## src/rtl/cbrt_dispatch.sv

```systemverilog
// cbrt_dispatch: buffers operands in a FIFO and issues them one at a time to the
// cube-root engine, returning each result tagged with its operand on a valid/ready port.
module cbrt_dispatch #(
    parameter int DEPTH       = 4,
    parameter int ARM_TIMEOUT = 4
) (
    input  logic                     clk,
    input  logic                     rst_n,
    input  logic                     in_valid,
    input  logic [7:0]               in_data,
    output logic                     in_ready,
    output logic                     eng_start,
    output logic [7:0]               eng_x,
    input  logic                     eng_busy,
    input  logic [2:0]               eng_result,
    output logic                     out_valid,
    input  logic                     out_ready,
    output logic [2:0]               out_result,
    output logic [7:0]               out_x,
    output logic [$clog2(DEPTH):0]   level,
    output logic [7:0]               done_cnt,
    output logic                     err
);
    localparam int AW = $clog2(DEPTH);
    localparam int TW = $clog2(ARM_TIMEOUT + 1);
    localparam logic [AW:0]   L_FULL = (AW + 1)'(DEPTH);
    localparam logic [TW-1:0] T_LAST = TW'(ARM_TIMEOUT - 1);

    typedef enum logic [1:0] {IDLE, ISSUE, ARM, RUN} state_t;

    logic [7:0]    r_mem [DEPTH];
    logic [AW-1:0] r_wr, r_rd;
    logic [AW:0]   r_level;
    state_t        r_state;
    logic [TW-1:0] r_timer;
    logic          r_start, r_ov, r_err;
    logic [7:0]    r_x, r_ox, r_done;
    logic [2:0]    r_res;
    logic          w_in_ready, w_push, w_pop;

    assign w_in_ready = r_level < L_FULL;
    assign w_push     = in_valid && w_in_ready;
    assign w_pop      = (r_state == IDLE) && (r_level != '0) && !r_ov;

    always_ff @(posedge clk)
        if (w_push) r_mem[r_wr] <= in_data;

    always_ff @(posedge clk or negedge rst_n)
        if (!rst_n) begin
            r_wr    <= '0;
            r_rd    <= '0;
            r_level <= '0;
        end else begin
            r_wr    <= w_push ? r_wr + 1'b1 : r_wr;
            r_rd    <= w_pop ? r_rd + 1'b1 : r_rd;
            r_level <= r_level + {{AW{1'b0}}, w_push} - {{AW{1'b0}}, w_pop};
        end

    // at most one result outstanding: dispatch waits for out_valid to clear
    always_ff @(posedge clk or negedge rst_n)
        if (!rst_n) begin
            r_state <= IDLE;
            r_timer <= '0;
            r_start <= 1'b0;
            r_x     <= '0;
            r_ov    <= 1'b0;
            r_res   <= '0;
            r_ox    <= '0;
            r_done  <= '0;
            r_err   <= 1'b0;
        end else begin
            if (r_ov && out_ready) r_ov <= 1'b0;
            case (r_state)
                IDLE: if (w_pop) begin
                    r_x     <= r_mem[r_rd];
                    r_start <= 1'b1;
                    r_state <= ISSUE;
                end
                ISSUE: begin
                    r_start <= 1'b0;
                    r_timer <= '0;
                    r_state <= ARM;
                end
                ARM: if (eng_busy) r_state <= RUN;
                    else if (r_timer == T_LAST) begin
                        r_err   <= 1'b1;
                        r_state <= IDLE;
                    end else r_timer <= r_timer + 1'b1;
                RUN: if (!eng_busy) begin
                    r_res   <= eng_result;
                    r_ox    <= r_x;
                    r_ov    <= 1'b1;
                    r_done  <= r_done + 1'b1;
                    r_state <= IDLE;
                end
                default: r_state <= IDLE;
            endcase
        end

    assign in_ready   = w_in_ready;
    assign eng_start  = r_start;
    assign eng_x      = r_x;
    assign out_valid  = r_ov;
    assign out_result = r_res;
    assign out_x      = r_ox;
    assign level      = r_level;
    assign done_cnt   = r_done;
    assign err        = r_err;
endmodule
```

## config.mk

```make
export PLATFORM = asap7
export DESIGN_NAME = cbrt_dispatch
export DESIGN_NICKNAME = d
export VERILOG_FILES = /design/src/rtl/cbrt_dispatch.sv
export SDC_FILE = /design/constraint.sdc
export NUM_CORES = 1
export LEC_CHECK = 0
export BUFFER_PORTS_ARGS = -buffer_cell BUFx2_ASAP7_75t_R
export CAP_MARGIN = 30
export CORE_ASPECT_RATIO = 1.1
export CORE_MARGIN = 1.2
export CORE_UTILIZATION = 45
export CORNER = BC
export CTS_BUF_LIST = BUFx4_ASAP7_75t_R BUFx8_ASAP7_75t_R BUFx16f_ASAP7_75t_R
export CTS_CLUSTER_DIAMETER = 40
export DETAILED_ROUTE_END_ITERATION = 6
export HOLD_SLACK_MARGIN = 8.0
export PLACE_DENSITY = 0.69
export REMOVE_ABC_BUFFERS = 1
export SYNTH_ARGS = -nofsm -noshare
export SYNTH_HDL_FRONTEND = slang
export SYNTH_SLANG_ARGS = --single-unit
```

## constraint.sdc

```tcl
# times in ps, capacitances in fF
create_clock -name clk -period 180 [get_ports clk]
set_input_delay 36 -clock clk [delete_from_list [all_inputs] [get_ports clk]]
set_output_delay 36 -clock clk [all_outputs]
set_load 3 [all_outputs]
```

==> impl_summary.log, run 1 <==
INFO  metric status = finished, violations left
INFO  metric failing_checks = negative setup slack
INFO  metric cp.required = 144 ps
INFO  metric timing.critical_path.slowest_cell_delay = ~53 ps
INFO  metric ctsLongestPathBuffers = 2
INFO  metric route.detailed.wl_per_inst = about 1.7 µm
INFO  metric clk_root_buffer_cell = BUFx4_ASAP7_75t_R
INFO  metric area_growth_syn_to_layout = 22.51%
INFO  metric cap_viol_max_count = 0
INFO  metric synth_top_cell_area_share = 30.93%
INFO  metric combinationalPowerShare = between 50% and 60%
INFO  metric hold_viol = 0
INFO  metric p_switching = approximately 1.4 mW
INFO  metric port_bufs = 49
INFO  metric relSlewSlack = approximately 56%
INFO  metric most-common-layout-cells = INVx1_ASAP7_75t_R (60), BUFx2_ASAP7_75t_R (58), DFFASRHQNx1_ASAP7_75t_R (42), TIEHIx1_ASAP7_75t_R (42), AO21x1_ASAP7_75t_R (37)
INFO  metric die_width = 12.60 µm
INFO  metric timing.final.setup_violations = 1
INFO  metric drt_iter0_drc = 60
INFO  metric grt_setup_unrepaired = yes
INFO  metric htree_num_levels = 3
INFO  metric final_critical_path_setup_slack = -0.3295 ps
INFO  metric antenna_left = 0
INFO  metric route.m3.wl = roughly 500 µm
INFO  metric cts_tree = done
INFO  metric worst_setup_hold_path_clk_slew = 21 ps
INFO  metric p_clk_share = a little over an eighth
INFO  metric yosysSeqAreaShare = 49.05%
INFO  metric fill_cells = between 500 and 600
INFO  metric remaining_drc_errors = 0
INFO  metric finalCoreUtilization = between 50% and 60%
INFO  metric synthDistinctLibCells = 36
INFO  metric arrival = around 140 ps
INFO  metric ys_seq_elements = between 70 and 80
INFO  metric routed-via-count = roughly 3400
INFO  metric design.core.area = approximately 110 µm²
INFO  metric synth_cells = 361
INFO  metric power_leakage = 32.42 nW
INFO  metric fmax = roughly 5.5 GHz
INFO  metric synthFlopType = DFFASRHQNx1_ASAP7_75t_R
INFO  metric layout.cells.most_common = INVx1_ASAP7_75t_R
INFO  metric multi_input_comb_area = roughly 22 µm²
INFO  metric antennaDiodeCount = 0
INFO  metric worstPathCellList = BUFx3 -> INVx2 -> BUFx6f
INFO  metric via_count_of_the_first_global_routing_pass = 3338
INFO  metric detailed_route_wire_length = between 900 and 1000 µm
INFO  metric grt_start_max_net_pins = between 40 and 50
INFO  metric timing_worst_setup_path_type = flop to output pin
INFO  metric post_drt_via_cell_ratio = roughly 6.1
INFO  metric internal_power = between 2 and 2.5 mW
INFO  metric die_height = 13.62 µm
INFO  metric leading_post_synthesis_cells_by_cell_area = DFFASRHQNx1_ASAP7_75t_R (31%), DFFHQNx1_ASAP7_75t_R (18%), AO21x1_ASAP7_75t_R (6.3%), INVx1_ASAP7_75t_R (5.2%), NAND2x1_ASAP7_75t_R (4.8%)
INFO  metric dieArea = between 150 and 200 µm²
INFO  metric fp-row-count = 40
INFO  metric initial_cell_density_of_the_core = roughly 47%
INFO  metric report.final.slew_viol_count = 0
INFO  metric register_area = ~25 µm²
INFO  metric final_cycle_share = 100.2%
INFO  metric yosys_warnings = 1
INFO  metric critical_path_slowest_stage_cell = DFFASRHQNx1_ASAP7_75t_R
INFO  metric post-route-min-period = 180.3 ps
INFO  metric num_io_pins = 50
INFO  metric power.switching_fraction = a little under two fifths
INFO  metric finClkSkew = about 3.5 ps
INFO  metric remaining_overflow_grt = 0
INFO  metric power-per-cell-area = approximately 58000 nW/µm²
INFO  metric synth_area_leader_cell = DFFASRHQNx1_ASAP7_75t_R
INFO  metric synthesis.area_per_instance = between 0.1 and 0.15 µm²
INFO  metric drive_gt1_share = ~36%
INFO  metric end_kind = output pin
INFO  metric drt_pre_antenna_iters = 4
INFO  metric wl_m2 = between 300 and 400 µm
INFO  metric dr_wl_m4 = 66 µm
INFO  metric grt_util_all_layers = under 10%
INFO  metric clock_sinks = 74
INFO  metric final_net_count = a little under 500
INFO  metric crit_buf_inv = 3
INFO  metric delay_heaviest_family_cp = flip-flops
INFO  metric critical_path_peak_fanout = 7
INFO  metric place_congestion = approximately 0.56
INFO  metric timing_worst_slew_pin_value = between 100 and 150 ps
INFO  metric asyncSetResetFlopFracSynth = between 50% and 60%
INFO  metric power_consumption = between 3 and 4 mW
INFO  metric share_seq_of_total_power = 36.6%
INFO  metric grt_first_pass_wirelength = roughly 1600 µm
INFO  metric clkLatencyLatePin = 48 ps
INFO  metric min_path_type = input pin to flop
INFO  metric syn_area = between 50 and 60 µm²
INFO  metric detailed_place_hpwl = slightly above 700 µm
INFO  metric startpoint_type = flop
INFO  metric num_cts_buffers = 9
INFO  metric peakVddDrop = around 18 mV
[layout make-up]
cell class | count | area share, %
inverter | 61 | 4.253
tap | 80 | 3.699
multi-input combinational | 202 | 34.42
sequential | 74 | 40.04
clock inverter | 5 | 1.063
clock buffer | 11 | 2.473
timing repair buffer | 88 | 11.14
tie | 42 | 2.913
[synthesized netlist by cell type, drive strengths merged, types with 3 or more instances]
library cell / n
OAI21: 4
OA211: 18
INV: 61
NOR2: 8
NAND2: 29
XNOR2: 8
AO21: 37
OA31: 8
AOI21: 9
BUF: 23
DFFASRHQN: 42
OR3: 8
OR4: 13
OA21: 20
AND3: 16
DFFHQN: 32
AND2: 8
OR2: 3
[per-stage QoR]
step	std cells	worst slack (ps)	area, µm²	hold WS [ps]	setup TNS (ps)
5_1_grt	563	-4.861	63.07	8.268	-9.424
3_3_place_gp	531	4.469	59.50	37.18	0
4_1_cts	562	-0.4780	62.99	10.24	-0.8449
3_5_place_dp	531	3.547	59.50	37.66	0
6_report	563	-0.3295	63.07	10.09	-0.3295
2_1_floorplan	379	-26.34	51.47	19.10	-250.0
[cells by family after synthesis]
| kind of cell | after synthesis | synth area share [%] |
|---|---|---|
| AOI/OAI and AO/OA | 99 | 21.75 |
| and+or+nand+nor | 92 | 16.88 |
| buffers and inverters | 84 | 8.694 |
| DFF | 74 | 49.05 |
| other | 1 | 0.08496 |
| adders and majority gates | 2 | 0.6514 |
| xor gates and xnor gates | 9 | 2.889 |
[repair_timing]
action	4_1_cts	5_1_grt
setup endpoints to repair	4	3
hold buffers	10	0
endpoints found under the hold margin	16	0
cloned	0	0
setup buffers	5	1
gates resized for setup	3	0
[worst min-delay path: cells and delay by family]
| family | cells | cell delay [ps] |
|---|---|---|
| and+or+nand+nor | 1 | 15 |
| AOI/OAI and AO/OA | 1 | 11 |
| buffers and inverters | 1 | 10 |
[worst paths after layout]
| kind | end | start | slack (ps) | cells past startpoint |
|---|---|---|---|---|
| min in group asynchronous | done_cnt[3] | rst_n | 11 | 1 |
| worst max-delay path | level[2] | level[2] | -0.3 | 3 |
| max in group asynchronous | level[2] | rst_n | 138 | 1 |
| worst min-delay path | out_result[0] | eng_result[0] | 10 | 3 |
| worst min register to register | err | err | 37 | 1 |
| worst max register to register | level[2] | level[2] | 5 | 7 |
[power by group through the flow]
stage | combinational (mW) | sequential (mW) | clock, mW
finish | 1.83 | 1.34 | 0.491
global route | 1.92 | 1.36 | 0.512
CTS | 1.83 | 1.35 | 0.495
detailed placement | 1.77 | 1.38 | 0
global placement | 1.76 | 1.37 | 0
floorplan | 1.26 | 1.45 | 0
[registers in the layout, indices dropped and copies added (netlist names)]
name        cells
done_cnt        8
eng_start       1
eng_x           8
err             1
level           3
out_result      3
out_valid       1
out_x           8
r_mem          32
r_rd            2
r_state         2
r_timer         3
r_wr            2
[per-layer routing]
metal	track usage (%)	share of wire, %
M2	14.62	38
M3	15.20	52
M4	2.089	6.9
M5	2.080	3.2
M6	0	0
M7	0	0
Power figures use the tool's default switching activity.
==> run 2, diff against run 1 <==
Settings changed: ABC_AREA set to 1.
==> run 2 against run 1 <==
Net effect:
- the flow now finishes without violations
- non-clock buffer count shrank 10
- synthesized area shrank 2.5%
- register-to-register slack worse by 5 ps
- design area is 4.4% lower
- setup slack better by 0.76 ps
==> impl_summary.log, run 2 <==
INFO  metric die_height = 13.48 µm (was 13.62 µm)
INFO  metric power_leakage = 29.54 nW (was 32.42 nW)
INFO  metric fill_cells = 596 (was 583)
INFO  metric final_net_count = 487 (was 495)
INFO  metric relSlewSlack = 71.05% (was 55.73%)
INFO  metric arrival = 212 ps (was 144 ps)
INFO  metric layout.cells.most_common = INVx1_ASAP7_75t_R (unchanged)
INFO  metric min_path_type = input pin to asynchronous set/reset pin (was input pin to flop)
INFO  metric port_bufs = 49 (unchanged)
INFO  metric peakVddDrop = 16.34 mV (was 18.11 mV)
INFO  metric num_io_pins = 50 (unchanged)
INFO  metric critical_path_slowest_stage_cell = DFFASRHQNx1_ASAP7_75t_R (unchanged)
INFO  metric fin_setup_tns = 0 ps (was -0.3295 ps)
INFO  metric hold_viol = 0 (unchanged)
INFO  metric largest_reg_flops = 32 (unchanged)
INFO  metric r2r-start = r_state[0] (was level[2])
INFO  metric cp.required = 212 ps (was 144 ps)
INFO  metric synthFlopType = DFFASRHQNx1_ASAP7_75t_R (unchanged)
INFO  metric ctsLongestPathBuffers = 2 (unchanged)
INFO  metric power-per-cell-area = 57230 nW/µm² (was 58000 nW/µm²)
INFO  metric regToRegSetupSlack = 0.4 ps (was 5 ps)
INFO  metric cap_viol_max_count = 0 (unchanged)
INFO  metric synth_cells = 353 (was 361)
INFO  metric synth_top_cell_area_share = 31.73% (was 30.93%)
INFO  metric grt_setup_unrepaired = yes (unchanged)
INFO  metric asyncSetResetFlopFracSynth = 56.76% (unchanged)
INFO  metric htree_num_levels = 3 (unchanged)
INFO  metric status = finished clean (was finished, violations left)
INFO  metric clock_sinks = 74 (unchanged)
INFO  metric timing.final.setup_violations = 0 (was 1)
INFO  metric yosys_warnings = 1 (unchanged)
INFO  metric drt_pre_antenna_iters = 2 (was 4)
INFO  metric timing_worst_setup_path_type = flop to flop (was flop to output pin)
INFO  metric cts_tree = done (unchanged)
INFO  metric via_count_of_the_first_global_routing_pass = 3057 (was 3338)
INFO  metric finClkSkew = 3.016 ps (was 3.454 ps)
INFO  metric fp-row-count = 40 (unchanged)
INFO  metric clkLatencyLatePin = 47 ps (was 48 ps)
INFO  metric delay_heaviest_family_cp = simple AND/OR/NAND/NOR gates (was flip-flops)
INFO  metric area_growth_syn_to_layout = 20.13% (was 22.51%)
INFO  metric finalCoreUtilization = 55.88% (was 57.53%)
INFO  metric synth_commonest_cells = INVx1_ASAP7_75t_R (66), AO21x1_ASAP7_75t_R (56), NOR2x1_ASAP7_75t_R (48), DFFASRHQNx1_ASAP7_75t_R (42), DFFHQNx1_ASAP7_75t_R (32) (was INVx1_ASAP7_75t_R (61), DFFASRHQNx1_ASAP7_75t_R (42), AO21x1_ASAP7_75t_R (37), DFFHQNx1_ASAP7_75t_R (32), NAND2x1_ASAP7_75t_R (28))
INFO  metric synth_area_leader_cell = DFFASRHQNx1_ASAP7_75t_R (unchanged)
INFO  metric dieArea = 168.0 µm² (was 171.6 µm²)
INFO  metric timing_worst_slew_pin_value = 92.62 ps (was 141.6 ps)
INFO  metric report.final.slew_viol_count = 0 (unchanged)
INFO  metric hold_ws = 11.16 ps (was 10.09 ps)
INFO  metric end_kind = flop (was output pin)
INFO  metric largest_register = r_mem (unchanged)
INFO  metric power_consumption = 3.450 mW (was 3.658 mW)
INFO  metric critical_path_peak_fanout = 3 (was 7)
INFO  metric numPlacedInstances = 525 (was 531)
INFO  metric final_cells = 555 (was 563)
INFO  metric final_cycle_share = 99.76% (was 100.2%)
INFO  metric remaining_overflow_grt = 0 (unchanged)
INFO  metric yosysSeqAreaShare = 50.32% (was 49.05%)
INFO  metric most-common-layout-cells = INVx1_ASAP7_75t_R (65), BUFx2_ASAP7_75t_R (60), AO21x1_ASAP7_75t_R (56) (was INVx1_ASAP7_75t_R (60), BUFx2_ASAP7_75t_R (58), DFFASRHQNx1_ASAP7_75t_R (42), TIEHIx1_ASAP7_75t_R (42), AO21x1_ASAP7_75t_R (37))
INFO  metric route.detailed.wl_per_inst = 1.427 µm (was 1.696 µm)
INFO  metric syn_area = 50.18 µm² (was 51.48 µm²)
INFO  metric num_cts_buffers = 9 (unchanged)
INFO  metric design.core.area = 107.9 µm² (was 109.6 µm²)
INFO  metric antenna_left = 0 (unchanged)
INFO  metric routed-via-count = 3160 (was 3431)
INFO  metric detailed_place_hpwl = 594 µm (was 722.7 µm)
INFO  metric remaining_drc_errors = 0 (unchanged)
INFO  metric startpoint_type = flop (unchanged)
INFO  metric timing.rr.end = level[1] (was level[2])
INFO  metric leading_post_synthesis_cells_by_cell_area = DFFASRHQNx1_ASAP7_75t_R (32%), DFFHQNx1_ASAP7_75t_R (19%), AO21x1_ASAP7_75t_R (9.8%), NOR2x1_ASAP7_75t_R (8.4%), INVx1_ASAP7_75t_R (5.8%) (was DFFASRHQNx1_ASAP7_75t_R (31%), DFFHQNx1_ASAP7_75t_R (18%), AO21x1_ASAP7_75t_R (6.3%), INVx1_ASAP7_75t_R (5.2%), NAND2x1_ASAP7_75t_R (4.8%))
INFO  metric grt_first_pass_wirelength = 1360 µm (was 1570 µm)
INFO  metric fmax = 5.569 GHz (was 5.545 GHz)
INFO  metric die_width = 12.47 µm (was 12.60 µm)
INFO  metric place_congestion = 0.5184 (was 0.5594)
INFO  metric synth.most_common_cell = INVx1_ASAP7_75t_R (unchanged)
INFO  metric post-route-min-period = 179.6 ps (was 180.3 ps)
INFO  metric antennaDiodeCount = 0 (unchanged)
INFO  metric rr_worst_depth = 7 (unchanged)
INFO  metric grt_start_max_net_pins = 43 (unchanged)
INFO  metric clk_root_buffer_cell = BUFx4_ASAP7_75t_R (unchanged)
INFO  metric drive_gt1_share = 29.68% (was 36.23%)
INFO  metric grt_util_all_layers = 6.201% (was 7.001%)
INFO  metric post_drt_via_cell_ratio = 5.694 (was 6.094)
INFO  metric crit_buf_inv = 1 (was 3)
INFO  metric synthesis.area_per_instance = 0.1422 µm² (was 0.1426 µm²)
INFO  metric worst_setup_hold_path_clk_slew = 19 ps (was 21 ps)
INFO  metric timing.critical_path.slowest_cell_delay = 46 ps (was 53 ps)
INFO  metric drt_iter0_drc = 54 (was 60)
INFO  metric ys_seq_elements = 74 (unchanged)
INFO  metric initial_cell_density_of_the_core = 46.51% (was 46.95%)
INFO  metric detailed_route_wire_length = 792 µm (was 955 µm)
INFO  metric worstPathCellList = AND2x4 -> NAND2x2 -> NOR2x2 -> XOR2x1 -> NOR2x1 -> FAx1 -> INVx1 (was BUFx3 -> INVx2 -> BUFx6f)
INFO  metric synthDistinctLibCells = 33 (was 36)
[run 2: cell count changes in the layout (fill, tap and decap cells not counted), sizes merged, moves of 8 or more]
| cell | delta |
|---|---|
| AND3 | -10 |
| AO21 | +19 |
| BUF | -12 |
| INV | +10 |
| NAND2 | -10 |
| NOR2 | +43 |
| OA211 | -17 |
| OA31 | -8 |
| OAI21 | +10 |
| OR4 | -12 |
| XNOR2 | -8 |
| XOR2 | +11 |
[run 2: worst reg2reg max path: cells and delay by family (launching register included)]
kind          cells  stage delay (ps)
fa+ha+maj         1               36
xor+xnor          1               21
simple gates      4               52
flops             1               46
buf+inv           1               10
[run 2: power by group]
group	total, mW	switching (mW)	internal [mW]
Sequential	1.33	0.217	1.11
Combinational	1.75	0.907	0.839
Clock	0.374	0.234	0.140
[run 2: cell families after synthesis]
logic type,Yosys count,synth area share (%)
AND/OR/NAND/NOR,85,17.14
buffers and inverters,81,8.890
other,1,0.08716
adder cells (fa/ha/maj),2,0.6682
XOR/XNOR,12,3.922
flip-flops,74,50.32
AO/OA/AOI/OAI,98,18.97
[run 2: layout make-up]
type                       count  area, µm²  area share (%)
tie                           42      1.837           3.047
timing repair buffer          78      5.949           9.867
sequential                    74      25.25           41.89
multi-input combinational    197      20.43           33.88
tap                           80      2.333           3.869
clock buffer                   9     0.9185           1.524
inverter                      68      3.033           5.030
clock inverter                 7     0.5395          0.8948
[run 2: how the worst max path moves through the flow]
| stage | startpoint | end | slack (ps) | depth (start not counted) |
|---|---|---|---|---|
| floorplan | r_state[0] | level[2] | -56 | 8 |
| global placement | level[2] | level[2] | 5 | 8 |
| detailed placement | level[2] | level[2] | 0.6 | 8 |
| CTS | r_state[1] | level[2] | 0.5 | 8 |
| global route | r_state[0] | level[1] | -6 | 7 |
| finish | r_state[0] | level[1] | 0.4 | 7 |
[run 2: repair_timing]
item                                   in CTS  in global routing
hold buffers                               12                  0
setup buffers                               1                  1
pin swaps                                   3                  5
endpoints found under the hold margin      23                  0
gates resized for setup                     1                  1
setup endpoints to repair                   2                  2
[run 2: metrics by stage]
| stage | instance area [µm²] | worst slack [ps] |
|---|---|---|
| floorplan | 50.53 | -55.50 |
| global placement | 57.75 | 4.570 |
| detailed placement | 57.75 | 0.6306 |
| CTS | 60.19 | 0.5431 |
| global route | 60.29 | -6.133 |
| finish | 60.29 | 0.4299 |
[run 2: routing by layer]
layer / vias up / routed length (µm) / part of all wire, % / global-route usage, %
M7: - / 0 / 0 / 0
M6: 0 / 0 / 0 / 0
M5: 0 / 33 / 4.2 / 2.689
M4: 35 / 73 / 9.2 / 1.879
M3: 135 / 371 / 47 / 11.97
M2: 1713 / 313 / 40 / 14.02
M1: 1277 / - / - / -
==> run 3, diff against run 2 <==
Settings changed: HOLD_SLACK_MARGIN 8.0 to 10.0.
Clock period 180 ps to 160 ps, I/O delays scaled along.
==> run 3 against run 2 <==
Net effect:
- the run now ends with negative setup slack unresolved
- via count increased by 6.3%
- clock skew decreased by 0.25 ps
- hold slack improved by 1.4 ps
- sequential cell count unchanged
- final cell count increased by 9.2%
- register-to-register slack got worse by 18 ps
- count of clock-buffer cells in the layout increased by 2
- non-clock buffer count increased by 49
- utilization increased by 5.3 points
- global-route usage increased by 0.46 points
- total power increased by 24%
- design area increased by 9.4%
- largest power group unchanged
==> impl_summary.log, run 3 (synthesis results as in run 2) <==
INFO  metric status = finished, violations left (was finished clean)
INFO  metric failing_checks = negative setup slack
INFO  metric num_cts_buffers = 9 (unchanged)
INFO  metric largest_reg_flops = 32 (unchanged)
INFO  metric clkLatencyLatePin = 47 ps (about the same)
INFO  metric layout.cells.most_common = BUFx2_ASAP7_75t_R (was INVx1_ASAP7_75t_R)
INFO  metric worst_setup_hold_path_clk_slew = 18 ps (was 19 ps)
INFO  metric rr_worst_depth = 7 (unchanged)
INFO  metric detailed_route_wire_length = 891 µm (was 792 µm)
INFO  metric cp.required = 192 ps (was 212 ps)
INFO  metric area_growth_syn_to_layout = 31.47% (was 20.13%)
INFO  metric place_worst_setup_slack = -16.88 ps (was 0.6306 ps)
INFO  metric dr_wl_m4 = 74 µm (was 73 µm)
INFO  metric via_count_of_the_first_global_routing_pass = 3222 (was 3057)
INFO  metric post-route-min-period = 177.6 ps (was 179.6 ps)
INFO  metric hold_viol = 0 (unchanged)
INFO  metric delay_heaviest_family_cp = simple AND/OR/NAND/NOR gates (unchanged)
INFO  metric routed-via-count = 3359 (was 3160)
INFO  metric grt_setup_unrepaired = yes (unchanged)
INFO  metric critical_path_peak_fanout = 3 (unchanged)
INFO  metric port_bufs = 49 (unchanged)
INFO  metric clk_root_buffer_cell = BUFx4_ASAP7_75t_R (unchanged)
INFO  metric timing.final.setup_violations = 26 (was 0)
INFO  metric crit_buf_inv = 1 (unchanged)
INFO  metric finClkSkew = 2.761 ps (was 3.016 ps)
INFO  metric place_congestion = 0.5317 (was 0.5184)
INFO  metric dieArea = 168.0 µm² (unchanged)
INFO  metric timing.critical_path.slowest_cell_delay = 46 ps (about the same)
INFO  metric end_kind = flop (unchanged)
INFO  metric initial_cell_density_of_the_core = 46.51% (unchanged)
INFO  metric power_leakage = 34.64 nW (was 29.54 nW)
INFO  metric antenna_left = 0 (unchanged)
INFO  metric final_net_count = 538 (was 487)
INFO  metric min_path_type = input pin to flop (was input pin to asynchronous set/reset pin)
INFO  metric drt_iter0_drc = 55 (was 54)
INFO  metric startpoint_type = flop (unchanged)
INFO  metric fp-row-count = 40 (unchanged)
INFO  metric worstPathCellList = AND2x4 -> NAND2x2 -> NOR2x2 -> XOR2x1 -> NOR2x1 -> FAx1 -> INVx1 (unchanged)
INFO  metric hold-path-cell-count = 3
INFO  metric final_cycle_share = 111.0% (was 99.76%)
INFO  metric critical_path_slowest_stage_cell = DFFASRHQNx1_ASAP7_75t_R (unchanged)
INFO  metric cts_tree = done (unchanged)
INFO  metric design.core.area = 107.9 µm² (unchanged)
INFO  metric htree_num_levels = 3 (unchanged)
INFO  metric wl_m2 = 348 µm (was 313 µm)
INFO  metric remaining_drc_errors = 0 (unchanged)
INFO  metric ctsLongestPathBuffers = 2 (unchanged)
INFO  metric largest_register = r_mem (unchanged)
INFO  metric route.m3.wl = 440 µm (was 371 µm)
INFO  metric grt_util_all_layers = 6.665% (was 6.201%)
INFO  metric post_drt_via_cell_ratio = 5.543 (was 5.694)
INFO  metric antennaDiodeCount = 0 (unchanged)
INFO  metric fmax = 5.629 GHz (was 5.569 GHz)
INFO  metric drt_pre_antenna_iters = 2 (unchanged)
INFO  metric most-common-layout-cells = BUFx2_ASAP7_75t_R (65), INVx1_ASAP7_75t_R (58), AO21x1_ASAP7_75t_R (56) (was INVx1_ASAP7_75t_R (65), BUFx2_ASAP7_75t_R (60), AO21x1_ASAP7_75t_R (56))
INFO  metric relSlewSlack = 80.48% (was 71.05%)
INFO  metric grt_start_max_net_pins = 27 (was 43)
INFO  metric detailed_place_hpwl = 592.9 µm (was 594 µm)
INFO  metric crit_cells = 7 (unchanged)
INFO  metric cap_viol_max_count = 0 (unchanged)
INFO  metric power-per-cell-area = 64810 nW/µm² (was 57230 nW/µm²)
INFO  metric arrival = 210 ps (was 212 ps)
INFO  metric die_width = 12.47 µm (unchanged)
INFO  metric grt_first_pass_wirelength = 1443 µm (was 1360 µm)
INFO  metric drive_gt1_share = 38.02% (was 29.68%)
INFO  metric num_io_pins = 50 (unchanged)
INFO  metric fin_area = 65.97 µm² (was 60.29 µm²)
INFO  metric report.final.slew_viol_count = 0 (unchanged)
INFO  metric remaining_overflow_grt = 0 (unchanged)
INFO  metric clock_sinks = 74 (unchanged)
INFO  metric hold_ws = 12.55 ps (was 11.16 ps)
INFO  metric final_critical_path_setup_slack = -17.64 ps (was 0.4299 ps)
INFO  metric timing_worst_setup_path_type = flop to flop (unchanged)
INFO  metric route.detailed.wl_per_inst = 1.470 µm (was 1.427 µm)
INFO  metric detailed_place.area = 58.63 µm² (was 57.75 µm²)
INFO  metric die_height = 13.48 µm (unchanged)
INFO  metric peakVddDrop = 20.18 mV (was 16.34 mV)
INFO  metric finalCoreUtilization = 61.15% (was 55.88%)
INFO  metric timing_worst_slew_pin_value = 62.45 ps (was 92.62 ps)
[run 3: cell types whose count changed in the layout (fill, tap and decap cells not counted), moves of 2 or more]
| cell | before | now |
|---|---|---|
| BUFx2_ASAP7_75t_R | 60 | 65 |
| INVx2_ASAP7_75t_R | 5 | 7 |
| INVx3_ASAP7_75t_R | 2 | 7 |
| INVx5_ASAP7_75t_R | 2 | 0 |
| INVx1_ASAP7_75t_R | 65 | 58 |
| BUFx6f_ASAP7_75t_R | 0 | 10 |
| NOR2x1_ASAP7_75t_R | 48 | 50 |
| NAND2x1_ASAP7_75t_R | 14 | 12 |
| BUFx3_ASAP7_75t_R | 18 | 52 |
| NAND2x2_ASAP7_75t_R | 5 | 7 |
[run 3: where the power goes]
group	internal (mW)	switching (mW)	total, mW
logic	1.17	1.15	2.32
clock network	0.232	0.253	0.484
registers	1.25	0.217	1.47
total	2.66	1.62	4.28
[run 3: area by class of cell]
class,instances,area (µm²)
Clock buffer,11,1.414
Clock inverter,5,0.3353
Fill cell,564,41.92
Inverter,68,3.208
Multi-Input combinational cell,199,20.85
Sequential cell,74,25.25
Tap cell,80,2.333
Tie cell,42,1.837
Timing Repair Buffer,127,10.75
[run 3: what timing repair did]
| action | CTS | global route |
|---|---|---|
| pin swaps | 20 | 17 |
| gates resized for setup | 26 | 10 |
| gates cloned | 2 | 0 |
| hold buffers | 21 | 4 |
| setup buffers | 13 | 20 |
| endpoints found under the hold margin | 39 | 7 |
| setup endpoints to repair | 31 | 60 |
[run 3: final timing paths]
path                             from  slack, ps     endpoint
min in group asynchronous       rst_n         15   r_timer[1]
max in group asynchronous       rst_n        118      r_wr[0]
max                        r_state[0]        -18     level[1]
min reg2reg                r_timer[1]         41   r_timer[1]
min                        in_data[1]         13  r_mem[1][1]
max reg2reg                r_state[0]        -18     level[1]
[run 3: per-layer routing]
layer | vias up | GRT usage [%] | part of all wire, %
M7 | - | 0 | 0
M6 | 0 | 0 | 0
M5 | 0 | 2.689 | 3.0
M4 | 32 | 1.830 | 8.3
M3 | 152 | 13.42 | 49
M2 | 1793 | 14.73 | 39
M1 | 1382 | - | -
[run 3: through the flow]
| step | setup TNS, ps | power, mW | instances |
|---|---|---|---|
| floorplan | -639.1 | 3.042 | 381 |
| global placement | -145.1 | 3.496 | 533 |
| detailed placement | -185.2 | 3.521 | 533 |
| CTS | -219.0 | 4.173 | 585 |
| global route | -386.0 | 4.431 | 606 |
| finish | -189.3 | 4.276 | 606 |
[run 3: worst min-delay path, delay by kind of cell]
family                 cells  cell delay, ps
buffers and inverters      2              25
AO/OA/AOI/OAI              1              15
